**src/rtl/hazard_scoreboard.sv**
```systemverilog
// hazard_scoreboard: hazard and forwarding control for the IF/ID/EX/MEM/WB pipeline.
// A shadow copy of the EX/MEM/WB destination registers drives three things:
// the load-use stall (LOAD_STALL bubbles), the IF/ID flush on a taken branch,
// and the EX operand forwarding selects (00 register, 01 WB, 10 MEM).
// mem_busy_i freezes every stored field and suppresses stall/flush.
// Optional build macro HAZARD_PERF_EN adds saturating 32-bit stall/flush cycle counters.
module hazard_scoreboard #(
    parameter int REG_AW     = 5,
    parameter int LOAD_STALL = 1
) (
    input  logic              clk_i,
    input  logic              rst_i,
    input  logic              id_valid_i,
    input  logic [REG_AW-1:0] id_rs1_i,
    input  logic [REG_AW-1:0] id_rs2_i,
    input  logic              id_rs1_used_i,
    input  logic              id_rs2_used_i,
    input  logic [REG_AW-1:0] id_rd_i,
    input  logic              id_regwrite_i,
    input  logic              id_memread_i,
    input  logic              branch_taken_i,
    input  logic              mem_busy_i,
    output logic              stall_o,
    output logic              flush_o,
    output logic              freeze_o,
    output logic [1:0]        fwd_a_o,
    output logic [1:0]        fwd_b_o
`ifdef HAZARD_PERF_EN
    ,
    output logic [31:0]       perf_stall_o,
    output logic [31:0]       perf_flush_o
`endif
);

    localparam int CW = (LOAD_STALL > 1) ? $clog2(LOAD_STALL) : 1;

    typedef struct packed {
        logic              valid;
        logic [REG_AW-1:0] rd;
        logic              regwrite;
        logic              memread;
    } entry_t;

    entry_t            ex_q;
    entry_t            mem_q;
    entry_t            wb_q;
    logic [REG_AW-1:0] ex_rs1_q;
    logic [REG_AW-1:0] ex_rs2_q;
    logic              ex_rs1_used_q;
    logic              ex_rs2_used_q;
    logic [CW-1:0]     cnt_q;

    logic load_hit;
    logic advance;

    // Loads sitting in WB forward like any other result, so their load flag
    // is carried along for completeness but never consulted.
    logic wb_memread_unused;
    assign wb_memread_unused = wb_q.memread;

    // An entry supplies source s when it will write s and s is really read.
    // Register 0 never matches, so it can neither stall nor forward.
    function automatic logic hit(entry_t e, logic [REG_AW-1:0] s, logic used);
        return e.valid && e.regwrite && (e.rd == s) && (e.rd != '0) && used;
    endfunction

    assign advance  = !mem_busy_i;
    assign freeze_o = mem_busy_i;

    // Load-use detection, stall and branch flush.
    always_comb begin
        load_hit = 1'b0;
        stall_o  = 1'b0;
        flush_o  = 1'b0;
        if (id_valid_i && ex_q.memread &&
            (hit(ex_q, id_rs1_i, id_rs1_used_i) || hit(ex_q, id_rs2_i, id_rs2_used_i)))
            load_hit = 1'b1;
        if ((load_hit || (cnt_q != '0)) && !mem_busy_i)
            stall_o = 1'b1;
        if (branch_taken_i && id_valid_i && !stall_o && !mem_busy_i)
            flush_o = 1'b1;
    end

    // EX operand forwarding; MEM beats WB, but a load in MEM is not forwardable.
    always_comb begin
        fwd_a_o = 2'b00;
        fwd_b_o = 2'b00;
        if (hit(mem_q, ex_rs1_q, ex_rs1_used_q) && !mem_q.memread)
            fwd_a_o = 2'b10;
        else if (hit(wb_q, ex_rs1_q, ex_rs1_used_q))
            fwd_a_o = 2'b01;
        if (hit(mem_q, ex_rs2_q, ex_rs2_used_q) && !mem_q.memread)
            fwd_b_o = 2'b10;
        else if (hit(wb_q, ex_rs2_q, ex_rs2_used_q))
            fwd_b_o = 2'b01;
    end

    // Shadow pipeline: shift EX->MEM->WB, inject ID or a bubble into EX.
    always_ff @(posedge clk_i) begin
        if (rst_i) begin
            ex_q          <= '0;
            mem_q         <= '0;
            wb_q          <= '0;
            ex_rs1_q      <= '0;
            ex_rs2_q      <= '0;
            ex_rs1_used_q <= 1'b0;
            ex_rs2_used_q <= 1'b0;
        end else if (advance) begin
            wb_q  <= mem_q;
            mem_q <= ex_q;
            if (!stall_o && id_valid_i) begin
                ex_q.valid    <= 1'b1;
                ex_q.rd       <= id_rd_i;
                ex_q.regwrite <= id_regwrite_i;
                ex_q.memread  <= id_memread_i;
                ex_rs1_q      <= id_rs1_i;
                ex_rs2_q      <= id_rs2_i;
                ex_rs1_used_q <= id_rs1_used_i;
                ex_rs2_used_q <= id_rs2_used_i;
            end else begin
                ex_q          <= '0;
                ex_rs1_q      <= '0;
                ex_rs2_q      <= '0;
                ex_rs1_used_q <= 1'b0;
                ex_rs2_used_q <= 1'b0;
            end
        end
    end

    // Remaining-bubble down-counter: loaded on the first stall cycle, then
    // counts down to terminal count zero while the pipeline is not frozen.
    always_ff @(posedge clk_i) begin
        if (rst_i) begin
            cnt_q <= '0;
        end else if (advance) begin
            if (cnt_q != '0)
                cnt_q <= cnt_q - 1'b1;
            else if (load_hit)
                cnt_q <= CW'(LOAD_STALL - 1);
        end
    end

`ifdef HAZARD_PERF_EN
    // Saturating counts of stall and flush cycles; both are 0 while frozen.
    always_ff @(posedge clk_i) begin
        if (rst_i) begin
            perf_stall_o <= '0;
            perf_flush_o <= '0;
        end else begin
            if (stall_o && (perf_stall_o != 32'hFFFF_FFFF))
                perf_stall_o <= perf_stall_o + 32'd1;
            if (flush_o && (perf_flush_o != 32'hFFFF_FFFF))
                perf_flush_o <= perf_flush_o + 32'd1;
        end
    end
`endif

endmodule
```
**config.mk**
```make
export PLATFORM = asap7
export DESIGN_NAME = hazard_scoreboard
export DESIGN_NICKNAME = d
export VERILOG_FILES = /design/src/rtl/hazard_scoreboard.sv
export SDC_FILE = /design/constraint.sdc
export NUM_CORES = 1
export LEC_CHECK = 0
export BUFFER_PORTS_ARGS = -buffer_cell BUFx2_ASAP7_75t_R
export CAP_MARGIN = 10
export CORE_MARGIN = 1
export CORE_UTILIZATION = 35
export CORNER = TC
export DETAILED_ROUTE_END_ITERATION = 16
export PLACE_DENSITY_LB_ADDON = 0.1
export SYNTH_ARGS = -nofsm -noshare
export SYNTH_HDL_FRONTEND = slang
export SYNTH_SLANG_ARGS = --single-unit
```
**constraint.sdc**
```tcl
# times in ps, capacitances in fF
create_clock -name clk_i -period 450 [get_ports clk_i]
set_input_delay 67.5 -clock clk_i [delete_from_list [all_inputs] [get_ports clk_i]]
set_output_delay 67.5 -clock clk_i [all_outputs]
set_load 2 [all_outputs]
```
# After elaboration in Yosys (flattened, before gate mapping)
# Cells that the tools add are included.
# W data, S select, Z words.
# totals
reg_bits	36
in_bits	24
out_inout_bits	7
word_cells	74
# op_classes
muxes	13
reduce_logical	38
n_addsub	1
n_eq_ne	6
# ops
op	count
$eq A5 B5 Y1	6
$logic_and A1 B1 Y1	30
$reduce_bool A5 Y1	3
$mux W5	2
$mux W1	8
$mux W8	1
$mux W2	2
$logic_not A1 Y1	3
$logic_or A1 B1 Y1	2
$sub A1 B1 Y1 const B	1

# Longest topological paths before layout
# Gate-level depths: netlist (run 1).
# logic_depth
word_depth	14
ltp_mapped	6
ltp_nobuf	5

# Worst setup path before layout (run 1)
# No wires, ideal clock.
# synth_path
path_type	register -> output
start	register ex_q[6] (netlist name)
end	output flush_o
slack_ps	138.8
stages_incl_launch_ff	7
arrival_ps	243.7
path_cell_list	DFFHQNx1 > XNOR2x1 > OR4x1 > OR3x1 > AO221x2 > BUFx6f > AND3x1
# synth_via
elab_chain_cells	14
word_cells_on_any_way	19
# synth_rtl
item	line	text
start, declared	44	entry_t ex_q;
$eq A5 B5 Y1	64	return e.valid && e.regwrite && (e.rd == s) && (e.rd != '0) && used;
$logic_and A1 B1 Y1 (3 in a row)	64	
$logic_or A1 B1 Y1 *	76	(hit(ex_q, id_rs1_i, id_rs1_used_i) || hit(ex_q, id_rs2_i, id_rs2_used_i)))
$logic_and A1 B1 Y1 *	75	if (id_valid_i && ex_q.memread &&
$mux W1 *	75	
$logic_or A1 B1 Y1 *	78	if ((load_hit || (cnt_q != '0)) && !mem_busy_i)
$logic_and A1 B1 Y1 *	78	
$mux W1 *	78	
$logic_not A1 Y1 *	80	if (branch_taken_i && id_valid_i && !stall_o && !mem_busy_i)
$logic_and A1 B1 Y1 * (2 in a row)	80	
$mux W1 *	80	
end, declared	24	output logic flush_o,
# Every way passes the cells marked *; elsewhere a longest branch is shown, timed or not.

# Worst setup path in the final report (run 1)
# layout_path
start	register ex_q[2] (netlist name)
end	output flush_o
# Same word-level chain as after synthesis.

==> results of run 1 <==
==> state kept, by name, summed over array words and instances (netlist names) <==
| register | flops |
|---|---|
| ex_rs1_used_q | 1 |
| ex_rs1_q | 5 |
| ex_q | 8 |
| ex_rs2_used_q | 1 |
| wb_q | 7 |
| mem_q | 8 |
| ex_rs2_q | 5 |
==> logic make-up (layout without fill, tap and decap cells) <==
kind of cell	count (synthesis)	count (layout)	synth area share
flip-flops	35	35	0.373
buffers and inverters	50	75	0.102
AND/OR/NAND/NOR	55	55	0.184
AO/OA/AOI/OAI	41	41	0.180
XOR/XNOR	27	27	0.161
==> path summary, 6_finish.rpt <==
check             slack, ps                  endpoint  cells past startpoint
setup / recovery         37                   flush_o                      6
hold / removal           40      ex_q[0]$_SDFFE_PP0N_                      3
setup reg to reg        163  ex_rs1_q[0]$_SDFFE_PP0N_                      5
hold reg to reg          73      ex_q[0]$_SDFFE_PP0N_                      2
==> layout make-up <==
class / count / area share
Clock buffer: 8 / 0.0452
Inverter: 34 / 0.0466
Multi-Input combinational cell: 123 / 0.451
Sequential cell: 35 / 0.320
Tap cell: 64 / 0.0585
Timing Repair Buffer: 33 / 0.0786
==> worst max-delay path, delay by kind of cell (launching register included) <==
| kind | cells | cell delay [ps] |
|---|---|---|
| buffers and inverters | 1 | 21 |
| and+or+nand+nor | 3 | 97 |
| AOI/OAI and AO/OA | 1 | 63 |
| DFF | 1 | 77 |
| xor gates and xnor gates | 1 | 30 |
==> cell usage after synthesis (all sizes together) <==
cell type | instances | area [sq um]
DFFHQN | 35 | 10.2
INV | 34 | 1.49
AND3 | 21 | 1.84
AO32 | 19 | 2.22
XNOR2 | 17 | 2.81
BUF | 16 | 1.31
NAND2 | 15 | 1.31
OA211 | 15 | 1.75
XOR2 | 10 | 1.60
AND4 | 5 | 0.510
OR4 | 5 | 0.510
OR3 | 4 | 0.350
AND5 | 2 | 0.233
NOR2 | 2 | 0.175
AO21 | 1 | 0.0875
AO221 | 1 | 0.160
AO222 | 1 | 0.175
AOI211 | 1 | 0.175
OA21 | 1 | 0.102
OAI21 | 1 | 0.117
OAI22 | 1 | 0.146
OR5 | 1 | 0.117
==> layout by cell type (no fill, tap or decap), types with 4 or more instances in the layout <==
cell type  instances
AND3x1            21
AND4x1             5
XNOR2x1            6
XNOR2x2           11
OR4x1              5
XOR2x2            10
INVx1             34
NAND2x1           15
OA211x2           15
BUFx2             35
OR3x1              4
DFFHQNx1          35
AO32x1            19
==> per-layer routing <==
layer / vias up / track usage
M4: 14 / 0.0234
M3: 80 / 0.0967
M7: - / 0
M5: 0 / 0.0170
M2: 1015 / 0.136
M6: 0 / 0
M1: 768 / -
==> power groups by stage <==
stage / registers [mW] / clock network (mW) / logic [mW]
6_report: 0.102 / 0.0984 / 0.0326
5_1_grt: 0.103 / 0.103 / 0.0341
4_1_cts: 0.102 / 0.0995 / 0.0327
3_5_place_dp: 0.106 / 0 / 0.0327
3_3_place_gp: 0.106 / 0 / 0.0327
2_1_floorplan: 0.105 / 0 / 0.0269
==> summary.md, run 1 <==
| Metric | Value |
|---|---|
| Core area | `76.0 sq um` |
| Final antenna-violating net count | `0` |
| Fillers | `~380` |
| M4 WL post-DR | `40 um` |
| Total of max-cap violations | `0` |
| Cts repair resizes | `0` |
| Cell at the slowest stage of the critical path | `DFFHQNx1` |
| P_leak | `25.8 nW` |
| Die Ht | `10.8 um` |
| Status | `completed` |
| Final TNS setup | `0 ps` |
| Sequential area share after synthesis | `0.373` |
| Clock buffer depth | `2` |
| Pwr Total | `0.233 mW` |
| Post-CTS Hold Buffers | `0` |
| DR WL M3 | `235 um` |
| Hold Path Origin | `id_memread_i` |
| Post-Place Setup Slack | `93.4 ps` |
| Setup violators final | `0` |
| Worst Setup Path Type | `reg2out` |
| Total global routing track utilization | `0.0556` |
| M2 Wirelength | `236 um` |
| Routability congestion estimate | `0.522` |
| FP Rows | `32` |
| Combinational power share | `0.140` |
| Worst VDD drop | `2510 uV` |
| Slew Viols, Final | `0` |
| Cell Count Post-Placement | `around 290` |
| Syn Inst Count | `~210` |
| Fmax | `2420 MHz` |
| CP max FO | `22` |
| Num CTS Buffers | `5` |
| Critical Path End Type | `output port` |
| Reg2Reg Launch Point | `ex_q[2]$_SDFFE_PP0N_` |
| Fin worst setup slack | `approximately 37 ps` |
| H-tree depth | `2` |
| Reg area | `10.2 sq um` |
| Seq pwr share | `0.438` |
| Final HPWL DP | `390 um` |
| CTS tree | `done` |
| Sw frac | `0.227` |
| Switching Power | `0.0530 mW` |
| Top sig layer | `M5` |
| Inserted Diodes | `0` |
| Initial Utilization | `0.360` |
| Hold Vio Cnt, Final | `0` |
| Drt pass-1 iters | `3` |
| Layout Cells excl Fill | `between 200 and 300` |
| P per Cell Area | `7310 nW/um^2` |
| Critical path arrival | `between 300 and 400 ps` |
| Rel. slew slack | `0.548` |
| Fin crit share | `0.917` |
| Post-synthesis cell area | `roughly 27 sq um` |
| Crit path required time | `383 ps` |
| Post-CTS setup buffer count | `0` |
| Yosys warnings | `1` |
| WL final | `524 um` |
| Clock Skew | `5.92 ps` |
| Yosys reg bits | `35` |
| Design area | `31.9 sq um` |
| Tightest Pin Transition | `145 ps` |
| Global-route wire length before repair | `849 um` |
| Area taken by multi-input logic gates | `between 10 and 15 sq um` |
| DR vias | `between 1500 and 2000` |
| DRC viols | `0` |
| CTS Root Cell | `BUFx2` |
| IO Pins | `31` |
| Hold Path Class | `in2reg` |
| Post-Syn Nets | `between 200 and 250` |
| Worst path cell trace | `XNOR2x1 -> OR4x1 -> OR3x1 -> AO221x2 -> AND3x1 -> BUFx2` |
| Hold Slack | `approximately 40 ps` |
| Period minus WS final | `413 ps` |
| Final core occ | `0.419` |
| Fraction of layout cells with a size suffix above 1 | `0.343` |
| Die Wd | `about 11 um` |
| Synth cell types | `24` |
| Final nets | `256` |
| RSZ-0062 raised after global routing | `no` |
| Clk slew on worst S/H paths | `38 ps` |
| Die footprint | `approximately 120 sq um` |
| Grt ovf | `0` |
| Worst skew pair latency | `54 ps` |
| CP startpoint kind | `flop` |
| Mean Syn Cell Area | `0.132 sq um` |
| Area growth from synthesis to layout | `16.4%` |
| Worst setup startpoint | `ex_q[2]$_SDFFE_PP0N_` |
| Cell area after placement | `30.5 sq um` |
| Clock network fraction of total power | `0.422` |
| Routed len/inst | `1.76 um` |
| CTS sink count | `35` |
| Pint | `about 0.18 mW` |
| Largest net degree at the start of global routing | `53` |
| PortBufs | `30` |
| Max incr delay on CP | `77 ps` |
| Initial DRC Count | `between 40 and 50` |
| Vias in the first global route | `1731` |
| Vias per cell | `~6.3` |
(Power assumes the default switching activity.)
==> inputs of run 2 (changes only) <==
CTS_BUF_LIST = BUFx8_ASAP7_75t_R   (was default)
RECOVER_POWER = 100   (was default)
==> summary.md, run 2 (synthesis gave the netlist of run 1 again) <==
| Metric | Value |
|---|---|
| CP startpoint kind | `flop` |
| Fin worst setup slack | `49.1 ps (+11.8 ps)` |
| Clock buffer depth | `2 (unchanged)` |
| Die Wd | `10.8 um (unchanged)` |
| Tightest Pin Transition | `200 ps (+54.8 ps)` |
| Worst VDD drop | `1360 uV (-46%)` |
| H-tree depth | `2 (unchanged)` |
| Worst Setup Path Type | `reg2out` |
| Total global routing track utilization | `0.0563 (+0.000770)` |
| Routability congestion estimate | `0.522 (unchanged)` |
| Status | `completed` |
| Fraction of layout cells with a size suffix above 1 | `0.343 (unchanged)` |
| Post-Place Setup Slack | `93.4 ps (unchanged)` |
| Die footprint | `118 sq um (unchanged)` |
| Total of max-cap violations | `0 (unchanged)` |
| Rel. slew slack | `0.376 (-0.171)` |
| IO Pins | `31 (unchanged)` |
| Core area | `76.0 sq um (unchanged)` |
| PortBufs | `30 (unchanged)` |
| Vias per cell | `6.41 (+1.5%)` |
| Fmax | `2490 MHz (+2.9%)` |
| Final nets | `256 (unchanged)` |
| P per Cell Area | `6740 nW/um^2 (-7.8%)` |
| Setup violators final | `0 (unchanged)` |
| CTS sink count | `35 (unchanged)` |
| Inserted Diodes | `0 (unchanged)` |
| Global-route wire length before repair | `860 um (+1.3%)` |
| Max incr delay on CP | `71 ps (-6 ps)` |
| Worst skew pair latency | `48 ps (-6 ps)` |
| CTS tree | `done` |
| Cts repair resizes | `0 (unchanged)` |
| DR vias | `1905 (+1.5%)` |
| Vias in the first global route | `1737 (+0.35%)` |
| Crit path required time | `383 ps (about the same)` |
| Fin crit share | `0.891 (-0.0262)` |
| Hold Vio Cnt, Final | `0 (unchanged)` |
| Final HPWL DP | `390 um (unchanged)` |
| RSZ-0062 raised after global routing | `no` |
| CP max FO | `22 (unchanged)` |
| Final antenna-violating net count | `0 (unchanged)` |
| Routed len/inst | `1.80 um (+2.1%)` |
| Initial Utilization | `0.360 (unchanged)` |
| Hold Slack | `52.0 ps (+12.5 ps)` |
| Commonest non-fill, non-tap cell in the layout | `DFFHQNx1` |
| Period minus WS final | `401 ps (-11.8 ps)` |
| Design area | `31.5 sq um (-1.1%)` |
| DRC viols | `0 (unchanged)` |
| CTS Root Cell | `BUFx8` |
| WL final | `535 um (+2.1%)` |
| Final TNS setup | `0 ps (unchanged)` |
| P_leak | `25.1 nW (-2.7%)` |
| Most frequent cells in the layout | `DFFHQNx1, INVx1, BUFx2, AND3x1, AO32x1` |
| Slew Viols, Final | `0 (unchanged)` |
| Grt ovf | `0 (unchanged)` |
| Cell at the slowest stage of the critical path | `DFFHQNx1` |
| Clock Skew | `2.50 ps (-3.41 ps)` |
| Hold Path Class | `in2reg` |
| FP Rows | `32 (unchanged)` |
| Critical path arrival | `333 ps (-12 ps)` |
| Critical Path End Type | `output port` |
| Post-CTS Hold Buffers | `0 (unchanged)` |
| Num CTS Buffers | `5 (unchanged)` |
| Die Ht | `10.8 um (unchanged)` |
| Initial DRC Count | `72 (+71%)` |
| Clk slew on worst S/H paths | `17 ps (-22 ps)` |
| Worst path cell trace | `XNOR2x1 -> OR4x1 -> OR3x1 -> AO221x2 -> AND3x1 -> BUFx2` |
| Largest registers | `ex_q x8, mem_q x8, wb_q x7` |
| Post-CTS setup buffer count | `0 (unchanged)` |
| Largest net degree at the start of global routing | `53 (unchanged)` |
| Cell area after placement | `30.5 sq um (unchanged)` |
| Drt pass-1 iters | `2 (-1)` |
| Area growth from synthesis to layout | `15.1%` |
## run 2: cell count changes in the layout (fill, tap and decap cells not counted), sizes merged
cell / before / now
BUF: 41 / 38
INV: 34 / 37
## run 2: routing by layer
metal / part of all wire / wire length, um / track usage / vias to the layer above
M1: - / - / - / 769
M2: 0.44 / 238 / 0.137 / 1036
M3: 0.45 / 243 / 0.0985 / 85
M4: 0.073 / 39 / 0.0234 / 15
M5: 0.024 / 13 / 0.0181 / 0
M6: 0 / 0 / 0 / 0
M7: 0 / 0 / 0 / -
## run 2: power breakdown
part / total [mW] / switching [mW] / internal (mW)
registers: 0.103 / 0.00583 / 0.0974
clock network: 0.0765 / 0.0360 / 0.0405
logic: 0.0326 / 0.0133 / 0.0193
total: 0.212 / 0.0551 / 0.157
## run 2: path summary, 6_finish.rpt
| kind | cells after the start | end | slack (ps) | start |
|---|---|---|---|---|
| worst min-delay path | 3 | ex_q[0]$_SDFFE_PP0N_ | 52 | id_memread_i |
| worst max-delay path | 6 | flush_o | 49 | ex_q[2]$_SDFFE_PP0N_ |
| worst min register to register | 2 | ex_q[0]$_SDFFE_PP0N_ | 73 | ex_q[0]$_SDFFE_PP0N_ |
| worst max register to register | 5 | ex_rs1_q[0]$_SDFFE_PP0N_ | 166 | ex_q[2]$_SDFFE_PP0N_ |
## run 2: critical path, delay by kind of cell, from the launching register on
family	cells	cell delay (ps)
compound gates	1	63
xor+xnor	1	30
buf+inv	1	21
flops	1	71
simple gates	3	97
## run 2: area by class of cell
cell class	count	area, sq um
fill	387	44.5
multi-input combinational	123	14.4
inverter	34	1.49
clock buffer	5	0.875
tap	64	1.87
clock inverter	3	0.233
sequential	35	10.2
timing repair buffer	33	2.48
## run 2: metrics by stage
step                utilization  instances  power [mW]
floorplan                     -        208       0.132
global placement          0.400        289       0.139
detailed placement        0.400        289       0.139
CTS                       0.415        297       0.213
global route              0.415        297       0.218
finish                    0.415        297       0.212
==> inputs of run 3 (changes only) <==
BUFFER_PORTS_ARGS = -buffer_cell BUFx4_ASAP7_75t_R   (was -buffer_cell BUFx2_ASAP7_75t_R)
==> summary.md, run 3 (synthesis gave the netlist of run 1 again) <==
| Metric | Value |
|---|---|
| Fin crit share | `0.825 (-0.0661)` |
| Area growth from synthesis to layout | `18.3%` |
| Clock Skew | `2.30 ps (-0.204 ps)` |
| Worst setup startpoint | `ex_q[6]$_SDFFE_PP0N_` |
| Layout Cells excl Fill | `298 (+0.34%)` |
| H-tree depth | `2 (unchanged)` |
| Critical path arrival | `304 ps (-30 ps)` |
| Final TNS setup | `0 ps (unchanged)` |
| CTS Root Cell | `BUFx8` |
| Final antenna-violating net count | `0 (unchanged)` |
| Worst skew pair latency | `47 ps (about the same)` |
| Total of max-cap violations | `0 (unchanged)` |
| Fillers | `405 (+4.7%)` |
| Largest net degree at the start of global routing | `55 (+3.8%)` |
| Fin worst setup slack | `78.8 ps (+29.8 ps)` |
| Max incr delay on CP | `73 ps (+2 ps)` |
| Period minus WS final | `371 ps (-29.8 ps)` |
| Tightest Pin Transition | `196 ps (-3.58 ps)` |
| Reg-to-reg setup timing slack | `149 ps (-17 ps)` |
| DR vias | `1870 (-1.8%)` |
| M4 WL post-DR | `40 um (+2.6%)` |
| Final nets | `257 (+0.39%)` |
| M2 Wirelength | `247 um (+3.8%)` |
| Slew Viols, Final | `0 (unchanged)` |
| CP max FO | `5 (-77%)` |
| Setup violators final | `0 (unchanged)` |
| DRC viols | `0 (unchanged)` |
| CP startpoint kind | `flop` |
| Cell at the slowest stage of the critical path | `DFFHQNx1` |
| RSZ-0062 raised after global routing | `no` |
| Drt pass-1 iters | `4 (+2)` |
| DR WL M3 | `245 um (+0.82%)` |
| Initial Utilization | `0.360 (unchanged)` |
| Clock buffer depth | `2 (unchanged)` |
| Inserted Diodes | `0 (unchanged)` |
| Most frequent cells in the layout | `INVx1, DFFHQNx1, BUFx4, AND3x1, AO32x1` |
| Rel. slew slack | `0.388 (+0.0112)` |
| CTS sink count | `35 (unchanged)` |
| Post-CTS Hold Buffers | `0 (unchanged)` |
| Hold Path Class | `in2reg` |
| Crit path required time | `383 ps (about the same)` |
| Critical Path End Type | `output port` |
| Vias in the first global route | `1755 (+1.0%)` |
| Fraction of layout cells with a size suffix above 1 | `0.342 (-0.00147)` |
| Worst Setup Path Type | `reg2out` |
| Routability congestion estimate | `0.534 (+2.4%)` |
| Die Wd | `10.8 um (unchanged)` |
| Fmax | `2690 MHz (+8.0%)` |
| R2R cell count | `6 (+1)` |
| Reg2reg end | `ex_rs1_q[1]$_SDFFE_PP0N_` |
| Global-route wire length before repair | `880 um (+2.3%)` |
| Largest registers | `ex_q x8, mem_q x8, wb_q x7` |
| Grt ovf | `0 (unchanged)` |
| FP Rows | `32 (unchanged)` |
| WL final | `545 um (+1.9%)` |
| Initial DRC Count | `51 (-29%)` |
| P per Cell Area | `6530 nW/um^2 (-3.0%)` |
| Die footprint | `118 sq um (unchanged)` |
| Hold Vio Cnt, Final | `0 (unchanged)` |
| Clk slew on worst S/H paths | `15 ps (about the same)` |
| Routed len/inst | `1.83 um (+1.5%)` |
| Total global routing track utilization | `0.0583 (+0.00197)` |
| IO Pins | `31 (unchanged)` |
| Hold Slack | `60.3 ps (+8.27 ps)` |
| Cell area after placement | `31.4 sq um (+3.0%)` |
| P_leak | `26.9 nW (+7.2%)` |
| CTS tree | `done` |
| Final HPWL DP | `398 um (+2.1%)` |
| Final core occ | `0.426 (+0.0113)` |
| Die Ht | `10.8 um (unchanged)` |
| Status | `completed` |
| Reg2Reg Launch Point | `ex_q[6]$_SDFFE_PP0N_` |
| Cts repair resizes | `0 (unchanged)` |
| Post-CTS setup buffer count | `0 (unchanged)` |
| Worst path cell trace | `XNOR2x1 -> OR4x1 -> OR3x1 -> AO221x2 -> AND3x1 -> BUFx4` |
| Core area | `76.0 sq um (unchanged)` |
| Vias per cell | `6.28 (-2.2%)` |
| Num CTS Buffers | `5 (unchanged)` |
| CP Capture Point | `flush_o` |
| Post-Place Setup Slack | `118 ps (+24.2 ps)` |
| Pwr Total | `0.212 mW (-0.36%)` |
| PortBufs | `30 (unchanged)` |
| Worst VDD drop | `1650 uV (+21%)` |
| Design area | `32.4 sq um (+2.7%)` |
| Cell Count Post-Placement | `290 (+0.35%)` |
[run 3: cell count changes in the layout (fill, tap and decap cells not counted)]
cell    previous run  this run
INVx4              2         0
INVx1             34        35
INVx3              0         2
BUFx6f             1         0
BUFx4              0        30
BUFx3              0         2
INVx2              1         0
BUFx2             32         2
[run 3: worst max-delay path, delay by kind of cell (launching register included)]
family                    cells  cell delay [ps]
AOI/OAI and AO/OA             1               39
and+or+nand+nor               3               86
buffers and inverters         1               26
xor gates and xnor gates      1               30
DFF                           1               73
[run 3: how the worst min path moves through the flow]
stage	from	to	slack [ps]	cells past startpoint
finish	id_regwrite_i	ex_q[1]$_SDFFE_PP0N_	60	3
global route	id_memread_i	ex_q[0]$_SDFFE_PP0N_	59	3
CTS	id_regwrite_i	ex_q[1]$_SDFFE_PP0N_	60	3
detailed placement	ex_q[0]$_SDFFE_PP0N_	ex_q[0]$_SDFFE_PP0N_	72	2
global placement	ex_rs1_used_q$_SDFFE_PP0N_	ex_rs1_used_q$_SDFFE_PP0N_	73	2
floorplan	ex_q[0]$_SDFFE_PP0N_	ex_q[0]$_SDFFE_PP0N_	69	2
[run 3: metal layers]
| metal | vias to the layer above | track usage | share of wire |
|---|---|---|---|
| M3 | 75 | 0.103 | 0.45 |
| M7 | - | 0 | 0 |
| M5 | 0 | 0.0160 | 0.022 |
| M2 | 1011 | 0.142 | 0.45 |
| M6 | 0 | 0 | 0 |
| M4 | 14 | 0.0247 | 0.073 |
| M1 | 770 | - | - |
[run 3: area by class of cell]
class,instances,area (sq um),area share
clock inverter,3,0.190,0.00585
multi-input combinational,123,14.4,0.444
timing repair buffer,34,3.38,0.104
tap,64,1.87,0.0576
sequential,35,10.2,0.315
clock buffer,5,0.875,0.0270
inverter,34,1.49,0.0459
[run 3: power by group]
group          total, mW  switching [mW]  internal (mW)
clock             0.0737          0.0338         0.0400
combinational     0.0346          0.0132         0.0214
sequential         0.103         0.00582         0.0975
